<file path="src/rtl/audio_adc_sampler.sv">
// MCP3202-class SPI ADC front end: converts left then right once per sample period and
// presents the pair as signed 16-bit PCM with a one-cycle valid strobe.
module audio_adc_sampler #(
  parameter int unsigned CLK_DIV    = 7,
  parameter int unsigned SAMPLE_DIV = 562
) (
  input  logic        clk,
  input  logic        reset_n,
  input  logic        enable,
  output logic        adc_clk,
  output logic        adc_cs,
  output logic        adc_mosi,
  input  logic        adc_miso,
  output logic [15:0] sample_l,
  output logic [15:0] sample_r,
  output logic        sample_valid,
  output logic        overrun
);

  localparam int unsigned TickW = (SAMPLE_DIV > 1) ? $clog2(SAMPLE_DIV) : 1;
  localparam int unsigned HalfW = $clog2(CLK_DIV);
  localparam logic [TickW-1:0] TickLast = TickW'(SAMPLE_DIV - 1);
  localparam logic [HalfW-1:0] HalfLast = HalfW'(CLK_DIV - 1);
  localparam logic [5:0] PhaseLast = 6'd33;

  typedef enum logic [2:0] {StIdle, StSetup, StShift, StHold, StGap, StDone} state_e;

  state_e             state_q;
  logic [TickW-1:0]   tick_cnt_q;
  logic [HalfW-1:0]   half_q;
  logic [5:0]         phase_q;
  logic               channel_q;
  logic               miso_meta_q, miso_sync_q;
  logic [11:0]        shift_q, left_q;
  logic               tick, half_end, capture;
  logic [5:0]         phase_inc;

  assign tick      = (tick_cnt_q == TickLast);
  assign half_end  = (half_q == HalfLast);
  assign phase_inc = phase_q + 6'd1;
  // Rising edge lands at half_q==0 of an odd phase; two flops later the bit sits in miso_sync_q.
  assign capture   = (state_q == StShift) && phase_q[0] && (half_q == HalfW'(1)) &&
                     (phase_q[5:1] >= 5'd5);

  function automatic logic cmd_bit(input logic [4:0] cyc, input logic ch);
    case (cyc)
      5'd0, 5'd1, 5'd3: return 1'b1;
      5'd2:             return ch;
      default:          return 1'b0;
    endcase
  endfunction

  function automatic logic [15:0] recode(input logic [11:0] d);
    return {~d[11], d[10:0], 4'b0000};
  endfunction

  always_ff @(posedge clk or negedge reset_n) begin
    if (!reset_n) begin
      tick_cnt_q  <= '0;
      miso_meta_q <= 1'b0;
      miso_sync_q <= 1'b0;
    end else begin
      tick_cnt_q  <= tick ? '0 : tick_cnt_q + TickW'(1);
      miso_meta_q <= adc_miso;
      miso_sync_q <= miso_meta_q;
    end
  end

  always_ff @(posedge clk or negedge reset_n) begin
    if (!reset_n) begin
      state_q      <= StIdle;
      half_q       <= '0;
      phase_q      <= '0;
      channel_q    <= 1'b0;
      shift_q      <= '0;
      left_q       <= '0;
      adc_clk      <= 1'b0;
      adc_cs       <= 1'b1;
      adc_mosi     <= 1'b0;
      sample_l     <= '0;
      sample_r     <= '0;
      sample_valid <= 1'b0;
      overrun      <= 1'b0;
    end else begin
      // Ticks are never queued: a busy FSM simply drops them.
      overrun      <= tick && (state_q != StIdle);
      sample_valid <= 1'b0;
      half_q       <= (state_q == StIdle || state_q == StDone || half_end) ?
                      '0 : half_q + HalfW'(1);
      if (capture) shift_q <= {shift_q[10:0], miso_sync_q};
      case (state_q)
        StIdle: begin
          if (tick && enable) begin
            state_q   <= StSetup;
            channel_q <= 1'b0;
            adc_cs    <= 1'b0;
            adc_mosi  <= 1'b1;
          end
        end
        StSetup: begin
          if (half_end) begin
            state_q <= StShift;
            phase_q <= '0;
          end
        end
        StShift: begin
          if (half_end) begin
            if (phase_q == PhaseLast) begin
              state_q  <= StHold;
              adc_clk  <= 1'b0;
              adc_mosi <= 1'b0;
            end else begin
              phase_q <= phase_inc;
              adc_clk <= phase_inc[0];
              if (!phase_inc[0]) adc_mosi <= cmd_bit(phase_inc[5:1], channel_q);
            end
          end
        end
        StHold: begin
          if (half_end) begin
            state_q <= StGap;
            adc_cs  <= 1'b1;
          end
        end
        StGap: begin
          if (half_end) begin
            if (!channel_q) begin
              left_q    <= shift_q;
              channel_q <= 1'b1;
              state_q   <= StSetup;
              adc_cs    <= 1'b0;
              adc_mosi  <= 1'b1;
            end else begin
              state_q      <= StDone;
              sample_l     <= recode(left_q);
              sample_r     <= recode(shift_q);
              sample_valid <= 1'b1;
            end
          end
        end
        StDone:  state_q <= StIdle;
        default: state_q <= StIdle;
      endcase
    end
  end

endmodule
</file>
<file path="config.mk">
export PLATFORM = asap7
export DESIGN_NAME = audio_adc_sampler
export DESIGN_NICKNAME = d
export VERILOG_FILES = /design/src/rtl/audio_adc_sampler.sv
export SDC_FILE = /design/constraint.sdc
export NUM_CORES = 1
export LEC_CHECK = 0
export ABC_CLOCK_PERIOD_IN_PS = 380
export BUFFER_PORTS_ARGS = -buffer_cell BUFx2_ASAP7_75t_R
export CAP_MARGIN = 15
export CORE_ASPECT_RATIO = 1.25
export CORE_MARGIN = 2
export CORE_UTILIZATION = 59
export CORNER = TC
export CTS_CLUSTER_DIAMETER = 8
export DETAILED_ROUTE_END_ITERATION = 6
export PLACE_DENSITY = 0.84
export SLEW_MARGIN = 20
export SYNTH_ARGS = -nofsm -noshare
export SYNTH_HDL_FRONTEND = slang
export SYNTH_SLANG_ARGS = --single-unit
</file>
<file path="constraint.sdc">
# times in ps, capacitances in fF
create_clock -name clk -period 380 [get_ports clk]
set_clock_uncertainty 20 [all_clocks]
set_input_delay 38 -clock clk [delete_from_list [all_inputs] [get_ports clk]]
set_output_delay 38 -clock clk [all_outputs]
set_load 2 [all_outputs]
</file>
After elaboration in Yosys (flattened, before gate mapping)
Cells that the tools add are included.
{"block": "classes", "addsub": 3, "n_lt_le_gt_ge": 1, "n_eq_ne": 21, "mux": 32, "bitwise_logic": 3, "reduce_logical": 23}
{"operator": "$mux W3", "count": 8}
{"operator": "$mux W6", "count": 3}
{"operator": "$pmux W3 S5", "count": 1}
{"operator": "$mux W1", "count": 14}
{"operator": "$ne A2 B2 Y1 const B", "count": 6}
{"operator": "$pmux W6 S2", "count": 1}
{"operator": "$reduce_and A6 Y1", "count": 2}
{"operator": "$add A10 B1 Y10 const B", "count": 1}
{"operator": "$eq A10 B10 Y1 const B", "count": 1}
{"operator": "$eq A5 B2 Y1 const B", "count": 2}
{"operator": "$mux W10", "count": 1}
{"operator": "$eq A3 B3 Y1 const B", "count": 3}
{"operator": "$reduce_and A3 Y1", "count": 3}
{"operator": "$reduce_bool A3 Y1", "count": 3}
{"operator": "$add A6 B1 Y6 const B", "count": 1}
{"operator": "$eq A3 B1 Y1 const B", "count": 2}
{"operator": "$eq A3 B2 Y1 const B", "count": 2}
{"operator": "$eq A6 B6 Y1 const B", "count": 1}
{"operator": "$pmux W1 S3", "count": 2}
{"operator": "$eq A5 B1 Y1 const B", "count": 1}
{"operator": "$ge A5 B3 Y1 const B", "count": 1}
{"operator": "$logic_and A1 B1 Y1", "count": 5}
{"operator": "$logic_not A5 Y1", "count": 1}
{"operator": "$reduce_and A5 Y1", "count": 1}
{"operator": "11 further kinds", "count": 17}
{"block": "totals", "regBits": 78, "input_bits": 4, "out_inout_bits": 37, "wordCells": 99}

Depth between registers and ports, before layout
Gate-level depths: netlist (run 1).
{"block": "logic_depth", "depth_word": 8, "ltp_mapped": 9, "depth_no_buf": 6}

Worst setup path after synthesis (run 1)
OpenSTA, ideal clock, no wires.
{"block": "synth_timing", "path_kind": "register to register", "startpoint": "reg tick_cnt_q[1]", "endpoint": "reg tick_cnt_q[9]", "t_arrival_ps": 267.6, "t_required_ps": 341.5, "slack_ps": 73.9, "path_stages_with_launch": 7, "n_path_buf": 0, "period_less_slack_ps": 306.1, "path_cell_list": "DFFASRHQNx1 -> OR3x1 -> OR3x1 -> OR3x1 -> OR3x1 -> XNOR2x1 -> AND2x4"}
{"block": "synth_via", "elab_chain_cells": 2, "elab_cells_between_ends": 3, "cone_classes": "add/sub: 1; eq/ne: 1; mux: 1"}
{"item": "start: declaration", "line": "29", "source": "logic [TickW-1:0] tick_cnt_q;"}
{"item": "start signal: assignment", "line": "63", "source": "tick_cnt_q <= tick ? '0 : tick_cnt_q + TickW'(1);"}
{"item": "$add A10 B1 Y10 or $eq A10 B10 Y1 (tied branches)", "line": "63, 38"}
{"item": "$mux W10 *", "line": "63"}
Every way passes the cells marked *; elsewhere a longest branch is shown, timed or not.
A chain may end at the register's enable or synchronous reset.

Worst setup path in the final report (run 1)
{"block": "layout_timing", "startpoint": "reg state_q[0]", "endpoint": "reg sample_l[12]"}
{"block": "layout_via", "elab_chain_cells": 2}
{"item": "start: declaration", "line": "28", "source": "state_e state_q;"}
{"item": "start signal: assignment", "line": "71", "source": "state_q <= StIdle;"}
{"item": "start signal: assignment", "line": "94", "source": "state_q <= StSetup;"}
{"item": "start signal: assignment", "line": "102", "source": "state_q <= StShift;"}
{"item": "$eq A3 B3 Y1", "line": "91", "source": "case (state_q)"}
{"item": "$reduce_and A3 Y1 (no line)"}
{"item": "end signal: assignment", "line": "135", "source": "sample_l <= recode(left_q);"}
{"item": "end: declaration", "line": "14", "source": "output logic [15:0] sample_l,"}
No other way between the ends.

==> results of run 1 <==
-- through the flow --
| step | instances | setup WS [ps] |
|---|---|---|
| floorplan | 454 | 73.9 |
| global placement | 543 | 68.5 |
| detailed placement | 543 | 64.0 |
| CTS | 569 | 57.3 |
| global route | 570 | 47.5 |
| finish | 570 | 54.3 |
-- cells by family (layout without fill, tap and decap cells) --
family | after synthesis | in the layout | share of synthesized area
buffers and inverters | 73 | 111 | 0.0757
flip-flops | 78 | 78 | 0.531
AO/OA/AOI/OAI | 87 | 87 | 0.171
XOR/XNOR | 8 | 8 | 0.0233
AND/OR/NAND/NOR | 122 | 122 | 0.198
other | 2 | 86 | 0.00157
-- cells in the mapped netlist (all sizes together), types with 4 or more instances --
cell type  instances  area share
AND2              38       0.061
AND3              15       0.024
AO21              12       0.019
AOI21             25       0.052
BUF               25       0.038
DFFASRHQN         78        0.53
INV               48       0.038
NAND2             33       0.052
NOR2               4      0.0063
OA21              32       0.059
OAI21              9       0.019
OR3               17       0.027
OR4                4      0.0073
XOR2               5       0.014
-- critical path: stages, from the launching register on --
cell	delay, ps
DFFASRHQNx1	87
AND2x2	41
NAND2x1	31
INVx1	18
AND3x1	22
BUFx6f	34
NAND2x1	22
OA21x2	24
-- power by group through the flow --
stage	Clock [mW]	Sequential, mW	Combinational [mW]
after floorplan	0	0.141	0.00791
final	0.163	0.136	0.0147
after detailed placement	0	0.141	0.0123
after global routing	0.170	0.136	0.0159
after global placement	0	0.141	0.0122
after CTS	0.163	0.136	0.0141
-- placed cells by master, fill, tap and decap left out --
cell type,synthesis,final
XNOR2x2,2,2
INVx1,48,48
AND2x4,1,1
AND4x1,3,3
OR3x1,17,17
AOI21x1,25,25
XNOR2x1,1,1
TIELOx1,1,8
BUFx8,0,4
BUFx10,0,3
AO221x1,1,1
AND3x1,15,15
OR2x2,3,3
XOR2x2,5,5
OR4x1,4,4
INVx3,0,1
AO32x1,1,1
NAND2x1,33,33
OAI22x1,2,2
DFFASRHQNx1,78,78
BUFx6f,3,1
AO21x1,12,12
OA21x2,32,32
NOR3x1,1,1
BUFx2,19,52
AND2x2,37,37
AOI22x1,3,3
AND5x1,3,3
NOR2x1,4,4
TIEHIx1,1,78
OR5x1,1,1
BUFx3,2,2
OAI21x1,9,9
OA211x2,2,2
-- final cells by class --
| cell class | instances | share of cell area |
|---|---|---|
| Clock buffer | 15 | 0.0271 |
| Clock inverter | 1 | 0.00112 |
| Inverter | 48 | 0.0323 |
| Multi-Input combinational cell | 217 | 0.336 |
| Sequential cell | 78 | 0.455 |
| Tap cell | 78 | 0.0350 |
| Tie cell | 86 | 0.0578 |
| Timing Repair Buffer | 47 | 0.0563 |
-- worst max-delay path by stage --
stage                                to  depth (start not counted)           from
after floorplan           tick_cnt_q[9]                          6  tick_cnt_q[1]
after global placement       phase_q[1]                          7     state_q[1]
after detailed placement     shift_q[8]                          4     state_q[0]
after CTS                 tick_cnt_q[9]                          6  tick_cnt_q[1]
after global routing       sample_l[11]                          7     state_q[0]
final                      sample_l[12]                          7     state_q[0]
-- state kept, by name, indices dropped and copies added, names as in the netlist --
name and cells:
sample_valid 1, state_q 3, overrun 1, half_q 3
sample_r 12, adc_clk 1, adc_cs 1, miso_meta_q 1
phase_q 6, adc_mosi 1, sample_l 12, shift_q 12
left_q 12, tick_cnt_q 10, channel_q 1, miso_sync_q 1
-- metal layers --
| metal | track usage | up-vias | part of all wire |
|---|---|---|---|
| M1 | - | 1342 | - |
| M4 | 0.0185 | 33 | 0.082 |
| M6 | 0 | 0 | 0 |
| M2 | 0.126 | 1987 | 0.34 |
| M3 | 0.136 | 187 | 0.55 |
| M7 | 0 | - | 0 |
| M5 | 0.0162 | 0 | 0.020 |
==> impl_metrics.yaml, run 1 <==
power_and_ir_drop:
  pwr-share-comb: 0.047
  peakVddDrop_mv: 2.08
  p_leak_nw: 52.4
  pwr-share-seq: 0.434
  p_sw_frac: 0.297
  clockPowerShare: 0.519
  power_mw: 0.313
  p_per_area_nw_per_um2: 4810
  p_switching_mw: 0.0931
  p_int_mw: 0.220
cts:
  cts_resized: 0
  clockRootBuffer: "BUFx2"
  clock_path_buffers: 2
  numCtsBuffers: 9
  hold_buffers: 10
  cts_tree: "built"
  clock-sinks: 78
  clock_latency_ps: 67
  htreeDepth: 3
  post_cts.repair.setup_buffers: 0
  clk_pin_slew_worst_paths_ps: 34
floorplan:
  io_pins: 41
  die_h_um: 14.9
  core_um2: 90.4
  die_x_um: 12.7
  dieArea_um2: 189
  rows: 39
  initial_core_util: 0.616
drt:
  via_per_inst: 6.23
  wl_m4_um: 78
  drt_wl_total_um: 948
  wl_m2_um: 323
  vias: 3549
  drcViolationCount: 0
  ant_nets: 0
  drt-wirelength-per-cell_um: 1.66
  wl_m3_um: 526
  dr.first_iter.drc_count: 118
  firstDrtPassIters: 4
setup_path:
  reg2reg_from: "state_q[0]"
  critPathKind: "reg -> reg"
  critPathCaptureType: "flop"
  crit_arrival_ps: 355
  cp-start-kind: "flop"
  r2r_slack_ps: 54
  reg2reg_depth: 7
  cp_max_fo: 44
  crit_required_ps: 409
  r2r_end: "sample_l[12]"
sta:
  period_needed_ps: 326
  tns_ps: 0
  final_max_slew_viol_count: 0
  rsz0062_at_grt: "no"
  slew_headroom: 0.568
  setup_viol: 0
  finalCritPeriodShare: 0.857
  max_freq_ghz: 3.07
  worst_pin_slew_ps: 138
  whs_ps: 5.92
  hold_viol: 0
global_route:
  grt.total_usage: 0.0614
  overflow: 0
  grt_max_degree: 48
  grt_pass1_wl_mm: 1.54
  first_global_vias: 3222
flow_run:
  maxCapViolations: 0
place:
  place_area_um2: 62.4
  hpwl_um: 705
  gp_congestion: 0.549
  io_buffers: 32
logic_synthesis:
  syn_inst: 370
  async_flop_share: 1.00
  ys.warnings.count: 1
  synth-seq-cells: 78
  synth.distinct_cells: 32
  synth_flop_cell: "DFFASRHQNx1"
  ys_seq_area_frac: 0.531
  syn_area_per_cell_um2: 0.151
  syn_area_um2: 55.7
finish:
  area_growth_pct: 16.8
  seq_area_um2: 29.6
  n_antenna_cell: 0
  drive_gt1_frac: 0.295
  multi_input_area_um2: 21.8
  nets: 491
  fin_util: 0.719
  nFillCells: 468
  stdcell_area_um2: 65.0
min_path:
  min_path_type: "in -> async"
outcome:
  run_status: "finished, final reports clean"
Power figures use the tool's default switching activity.
==> inputs of run 2 (changes only) <==
CORE_UTILIZATION = 40   (was 59)
PLACE_DENSITY = 0.62   (was 0.84)
==> impl_metrics.yaml, run 2 (same netlist as run 1, synthesis figures left out) <==
outcome:
  run_status: "finished, final reports clean"
global_route:
  overflow: 0
  grt_max_degree: 53
  first_global_vias: 3296
  grt.total_usage: 0.0484
  grt_pass1_wl_mm: 1.60
min_path:
  holdPathStages: 4
  min-delay-start: "enable"
  hold_path_end: "channel_q"
  min_path_type: "in -> reg"
drt:
  firstDrtPassIters: 3
  drt_wl_total_um: 963
  via_per_inst: 5.94
  ant_nets: 0
  drcViolationCount: 0
  vias: 3478
  dr.first_iter.drc_count: 90
  drt-wirelength-per-cell_um: 1.64
power_and_ir_drop:
  p_per_area_nw_per_um2: 4760
  pwr-share-comb: 0.046
  p_sw_frac: 0.302
  p_int_mw: 0.217
  clockPowerShare: 0.514
  p_leak_nw: 52.2
  p_switching_mw: 0.0939
  power_mw: 0.311
  peakVddDrop_mv: 2.07
  pwr-share-seq: 0.440
cts:
  clk_pin_slew_worst_paths_ps: 25
  htreeDepth: 3
  clock-sinks: 78
  post_cts.repair.setup_buffers: 0
  numCtsBuffers: 9
  clock_latency_ps: 64
  clock_path_buffers: 2
  clockRootBuffer: "BUFx4"
  cts_tree: "built"
finish:
  most-common-layout-cells: "DFFASRHQNx1 (78), TIEHIx1 (78), INVx1 (48)"
  area_growth_pct: 17.3
  drive_gt1_frac: 0.292
  fin_util: 0.481
  stdcell_area_um2: 65.3
  final_cell_count_no_fill: 586
  n_antenna_cell: 0
  nets: 490
  nFillCells: 724
setup_path:
  r2r_slack_ps: 45
  critPathKind: "reg -> reg"
  critPathCaptureType: "flop"
  crit_required_ps: 405
  cp_max_fo: 44
  max_stage_delay_ps: 84
  reg2reg_depth: 7
  cpMaxStageDelayCell: "DFFASRHQNx1"
  crit_arrival_ps: 360
  r2r_end: "sample_l[12]"
  cp-start-kind: "flop"
  path_cells: "AND2x2 -> NAND2x1 -> INVx1 -> AND3x1 -> BUFx6f -> NAND2x1 -> OA21x2"
  crit_family: "simple AND/OR/NAND/NOR gates"
  reg2reg_from: "state_q[0]"
  critPathBufInv: 2
  critPathMostFrequentCell: "NAND2x1"
floorplan:
  die_h_um: 17.2
  io_pins: 41
  core_um2: 136
  die_x_um: 14.6
  rows: 48
  initial_core_util: 0.410
  dieArea_um2: 250
sta:
  rsz0062_at_grt: "no"
  whs_ps: 5.56
  finalCritPeriodShare: 0.881
  worst_pin_slew_ps: 137
  setup_slack_ps: 45.2
  final_max_slew_viol_count: 0
  hold_viol: 0
  tns_ps: 0
  max_freq_ghz: 2.99
  slew_headroom: 0.573
  setup_viol: 0
  period_needed_ps: 335
place:
  gp_congestion: 0.518
  pre_cts_ws_ps: 59.1
  place_inst: 561
  hpwl_um: 693
  place_area_um2: 62.9
  io_buffers: 32
flow_run:
  maxCapViolations: 0
-- run 2: cell types whose count changed in the layout (fill, tap and decap cells not counted) --
cell,change
BUFx6f,+1
BUFx10,-1
INVx4,+1
BUFx8,-3
BUFx4,+9
BUFx2,-9
-- run 2: routing by layer --
| layer | vias up | routed length [um] | global-route usage |
|---|---|---|---|
| M7 | - | 0 | 0 |
| M6 | 0 | 0 | 0 |
| M5 | 0 | 17 | 0.0102 |
| M4 | 28 | 57 | 0.0186 |
| M3 | 124 | 513 | 0.103 |
| M2 | 1987 | 374 | 0.103 |
| M1 | 1339 | - | - |
-- run 2: worst min-delay path, delay by kind of cell --
family	cells	cell delay (ps)
and+or+nand+nor	1	28
AOI/OAI and AO/OA	1	9
buffers and inverters	2	30
-- run 2: cell type report --
cell class                      count  area [um^2]  area share
Clock buffer                       13         1.57      0.0241
Clock inverter                      2        0.160     0.00246
Inverter                           48         2.10      0.0321
Multi-Input combinational cell    217         21.8       0.334
Sequential cell                    78         29.6       0.453
Tap cell                           96         2.80      0.0429
Tie cell                           86         3.76      0.0576
Timing Repair Buffer               46         3.53      0.0540
-- run 2: how the worst max path moves through the flow --
stage,to,depth (start not counted),start
6_report,sample_l[12],7,state_q[0]
3_5_place_dp,shift_q[4],4,state_q[0]
5_1_grt,sample_l[12],7,state_q[0]
2_1_floorplan,tick_cnt_q[9],6,tick_cnt_q[1]
3_3_place_gp,tick_cnt_q[9],6,tick_cnt_q[1]
4_1_cts,tick_cnt_q[9],6,tick_cnt_q[1]
-- run 2: repair_timing --
action | CTS | global route
resized for setup | 0 | 0
endpoints found under the hold margin | 28 | 1
endpoints found under the setup margin | 0 | 0
hold buffers | 9 | 1
-- run 2: power by group through the flow --
| stage | Clock, mW | Combinational (mW) | Sequential, mW |
|---|---|---|---|
| floorplan | 0 | 0.00791 | 0.141 |
| global placement | 0 | 0.0122 | 0.141 |
| detailed placement | 0 | 0.0122 | 0.141 |
| CTS | 0.163 | 0.0139 | 0.137 |
| global route | 0.172 | 0.0157 | 0.136 |
| finish | 0.160 | 0.0143 | 0.137 |
==> inputs of run 3 (changes only) <==
CELL_PAD_IN_SITES_DETAIL_PLACEMENT = 2   (was not set)
CELL_PAD_IN_SITES_GLOBAL_PLACEMENT = 2   (was not set)
PLACE_DENSITY = 0.83   (was 0.62)
==> impl_metrics.yaml, run 3 (same netlist as run 1, synthesis figures left out) <==
floorplan:
  core_um2: 136
  dieArea_um2: 250
  die_h_um: 17.2
  die_x_um: 14.6
  rows: 48
  io_pins: 41
  initial_core_util: 0.410
finish:
  drive_gt1_frac: 0.299
  nets: 494
  nFillCells: 919
  stdcell_area_um2: 65.9
  most-common-layout-cells: "DFFASRHQNx1 (78), TIEHIx1 (78), INVx1 (48)"
  n_antenna_cell: 0
  area_growth_pct: 18.4
drt:
  wl_m2_um: 414
  drt-wirelength-per-cell_um: 1.91
  wl_m4_um: 54
  ant_nets: 0
  drcViolationCount: 0
  dr.first_iter.drc_count: 108
  vias: 3568
  drt_wl_total_mm: 1.13
  firstDrtPassIters: 3
  via_per_inst: 6.04
  wl_m3_um: 628
power_and_ir_drop:
  clockPowerShare: 0.532
  pwr-share-seq: 0.422
  p_switching_mw: 0.0940
  p_leak_nw: 53.5
  pwr-share-comb: 0.045
  p_int_mw: 0.229
  peakVddDrop_mv: 2.18
  p_sw_frac: 0.291
  p_per_area_nw_per_um2: 4900
setup_path:
  critPathCaptureType: "flop"
  max_stage_delay_ps: 74
  cpMaxStageDelayCell: "DFFASRHQNx1"
  crit_required_ps: 407
  crit_arrival_ps: 359
  critPathMostFrequentCell: "AND3x1"
  cp_max_fo: 21
  path_cells: "INVx1 -> AND3x1 -> AND3x1 -> BUFx6f -> OA21x2"
  critPathKind: "reg -> reg"
  cp-start-kind: "flop"
global_route:
  first_global_vias: 3657
  overflow: 0
  grt_pass1_wl_mm: 1.86
  grt_max_degree: 40
  grt.total_usage: 0.0565
cts:
  clockRootBuffer: "BUFx4"
  post_cts.repair.setup_buffers: 0
  clock_latency_ps: 63
  cts_tree: "built"
  clock-sinks: 78
  clk_pin_slew_worst_paths_ps: 23
  clock_path_buffers: 2
  cts_resized: 0
  numCtsBuffers: 9
  htreeDepth: 3
sta:
  max_freq_ghz: 3.01
  period_needed_ps: 332
  tns_ps: 0
  rsz0062_at_grt: "no"
  worst_pin_slew_ps: 137
  final_max_slew_viol_count: 0
  finalCritPeriodShare: 0.874
  hold_viol: 0
  setup_slack_ps: 47.9
  slew_headroom: 0.573
  whs_ps: 5.17
  setup_viol: 0
min_path:
  min_path_type: "in -> reg"
flow_run:
  maxCapViolations: 0
place:
  io_buffers: 32
  place_area_um2: 63.4
  hpwl_um: 860
  gp_congestion: 0.533
  pre_cts_ws_ps: 57.4
outcome:
  run_status: "finished, final reports clean"
run 3: power by group through the flow:
stage          clock network [mW]  logic [mW]  registers, mW
6_report                    0.172      0.0146          0.137
5_1_grt                     0.182      0.0161          0.136
4_1_cts                     0.175      0.0142          0.137
3_5_place_dp                    0      0.0125          0.141
3_3_place_gp                    0      0.0124          0.141
2_1_floorplan                   0     0.00791          0.141
run 3: critical path: cells and delay by family (launching register included):
| family | cells | cell delay, ps |
|---|---|---|
| simple gates | 2 | 123 |
| flops | 1 | 74 |
| compound gates | 1 | 29 |
| buf+inv | 2 | 63 |
run 3: repair_timing:
item | 4_1_cts | 5_1_grt
hold buffers | 9 | 0
endpoints found under the hold margin | 27 | 0
setup endpoints to repair | 0 | 0
run 3: layer usage:
| layer | share of wire | track usage |
|---|---|---|
| M7 | 0 | 0 |
| M6 | 0 | 0 |
| M4 | 0.048 | 0.0145 |
| M5 | 0.027 | 0.0153 |
| M2 | 0.37 | 0.113 |
| M3 | 0.56 | 0.128 |
run 3: through the flow:
stage | utilization | power [mW] | std cells
after floorplan | - | 0.149 | 454
after global placement | 0.467 | 0.153 | 566
after detailed placement | 0.467 | 0.154 | 566
after CTS | 0.486 | 0.325 | 591
after global routing | 0.486 | 0.335 | 591
final | 0.486 | 0.323 | 591
run 3: path summary, 6_finish.rpt:
path,start,endpoint,slack (ps),cells past startpoint
min in group asynchronous,reset_n,adc_cs,19,5
worst min-delay path,adc_miso,miso_meta_q,5,4
max in group asynchronous,reset_n,phase_q[4],262,5
worst max-delay path,half_q[1],sample_r[4],48,5
worst min register to register,miso_meta_q,miso_sync_q,27,1
worst max register to register,half_q[1],sample_r[4],48,5
run 3: layout make-up:
class                   count  area, um^2  share of cell area
multi-input cells         217        21.8               0.331
tie cells                  86        3.76              0.0570
inverters                  48        2.10              0.0318
repair buffers             50        3.95              0.0599
clock inverters             1      0.0875             0.00133
well taps                  96        2.80              0.0424
flip-flops and latches     78        29.6               0.448
clock buffers              15        1.85              0.0281
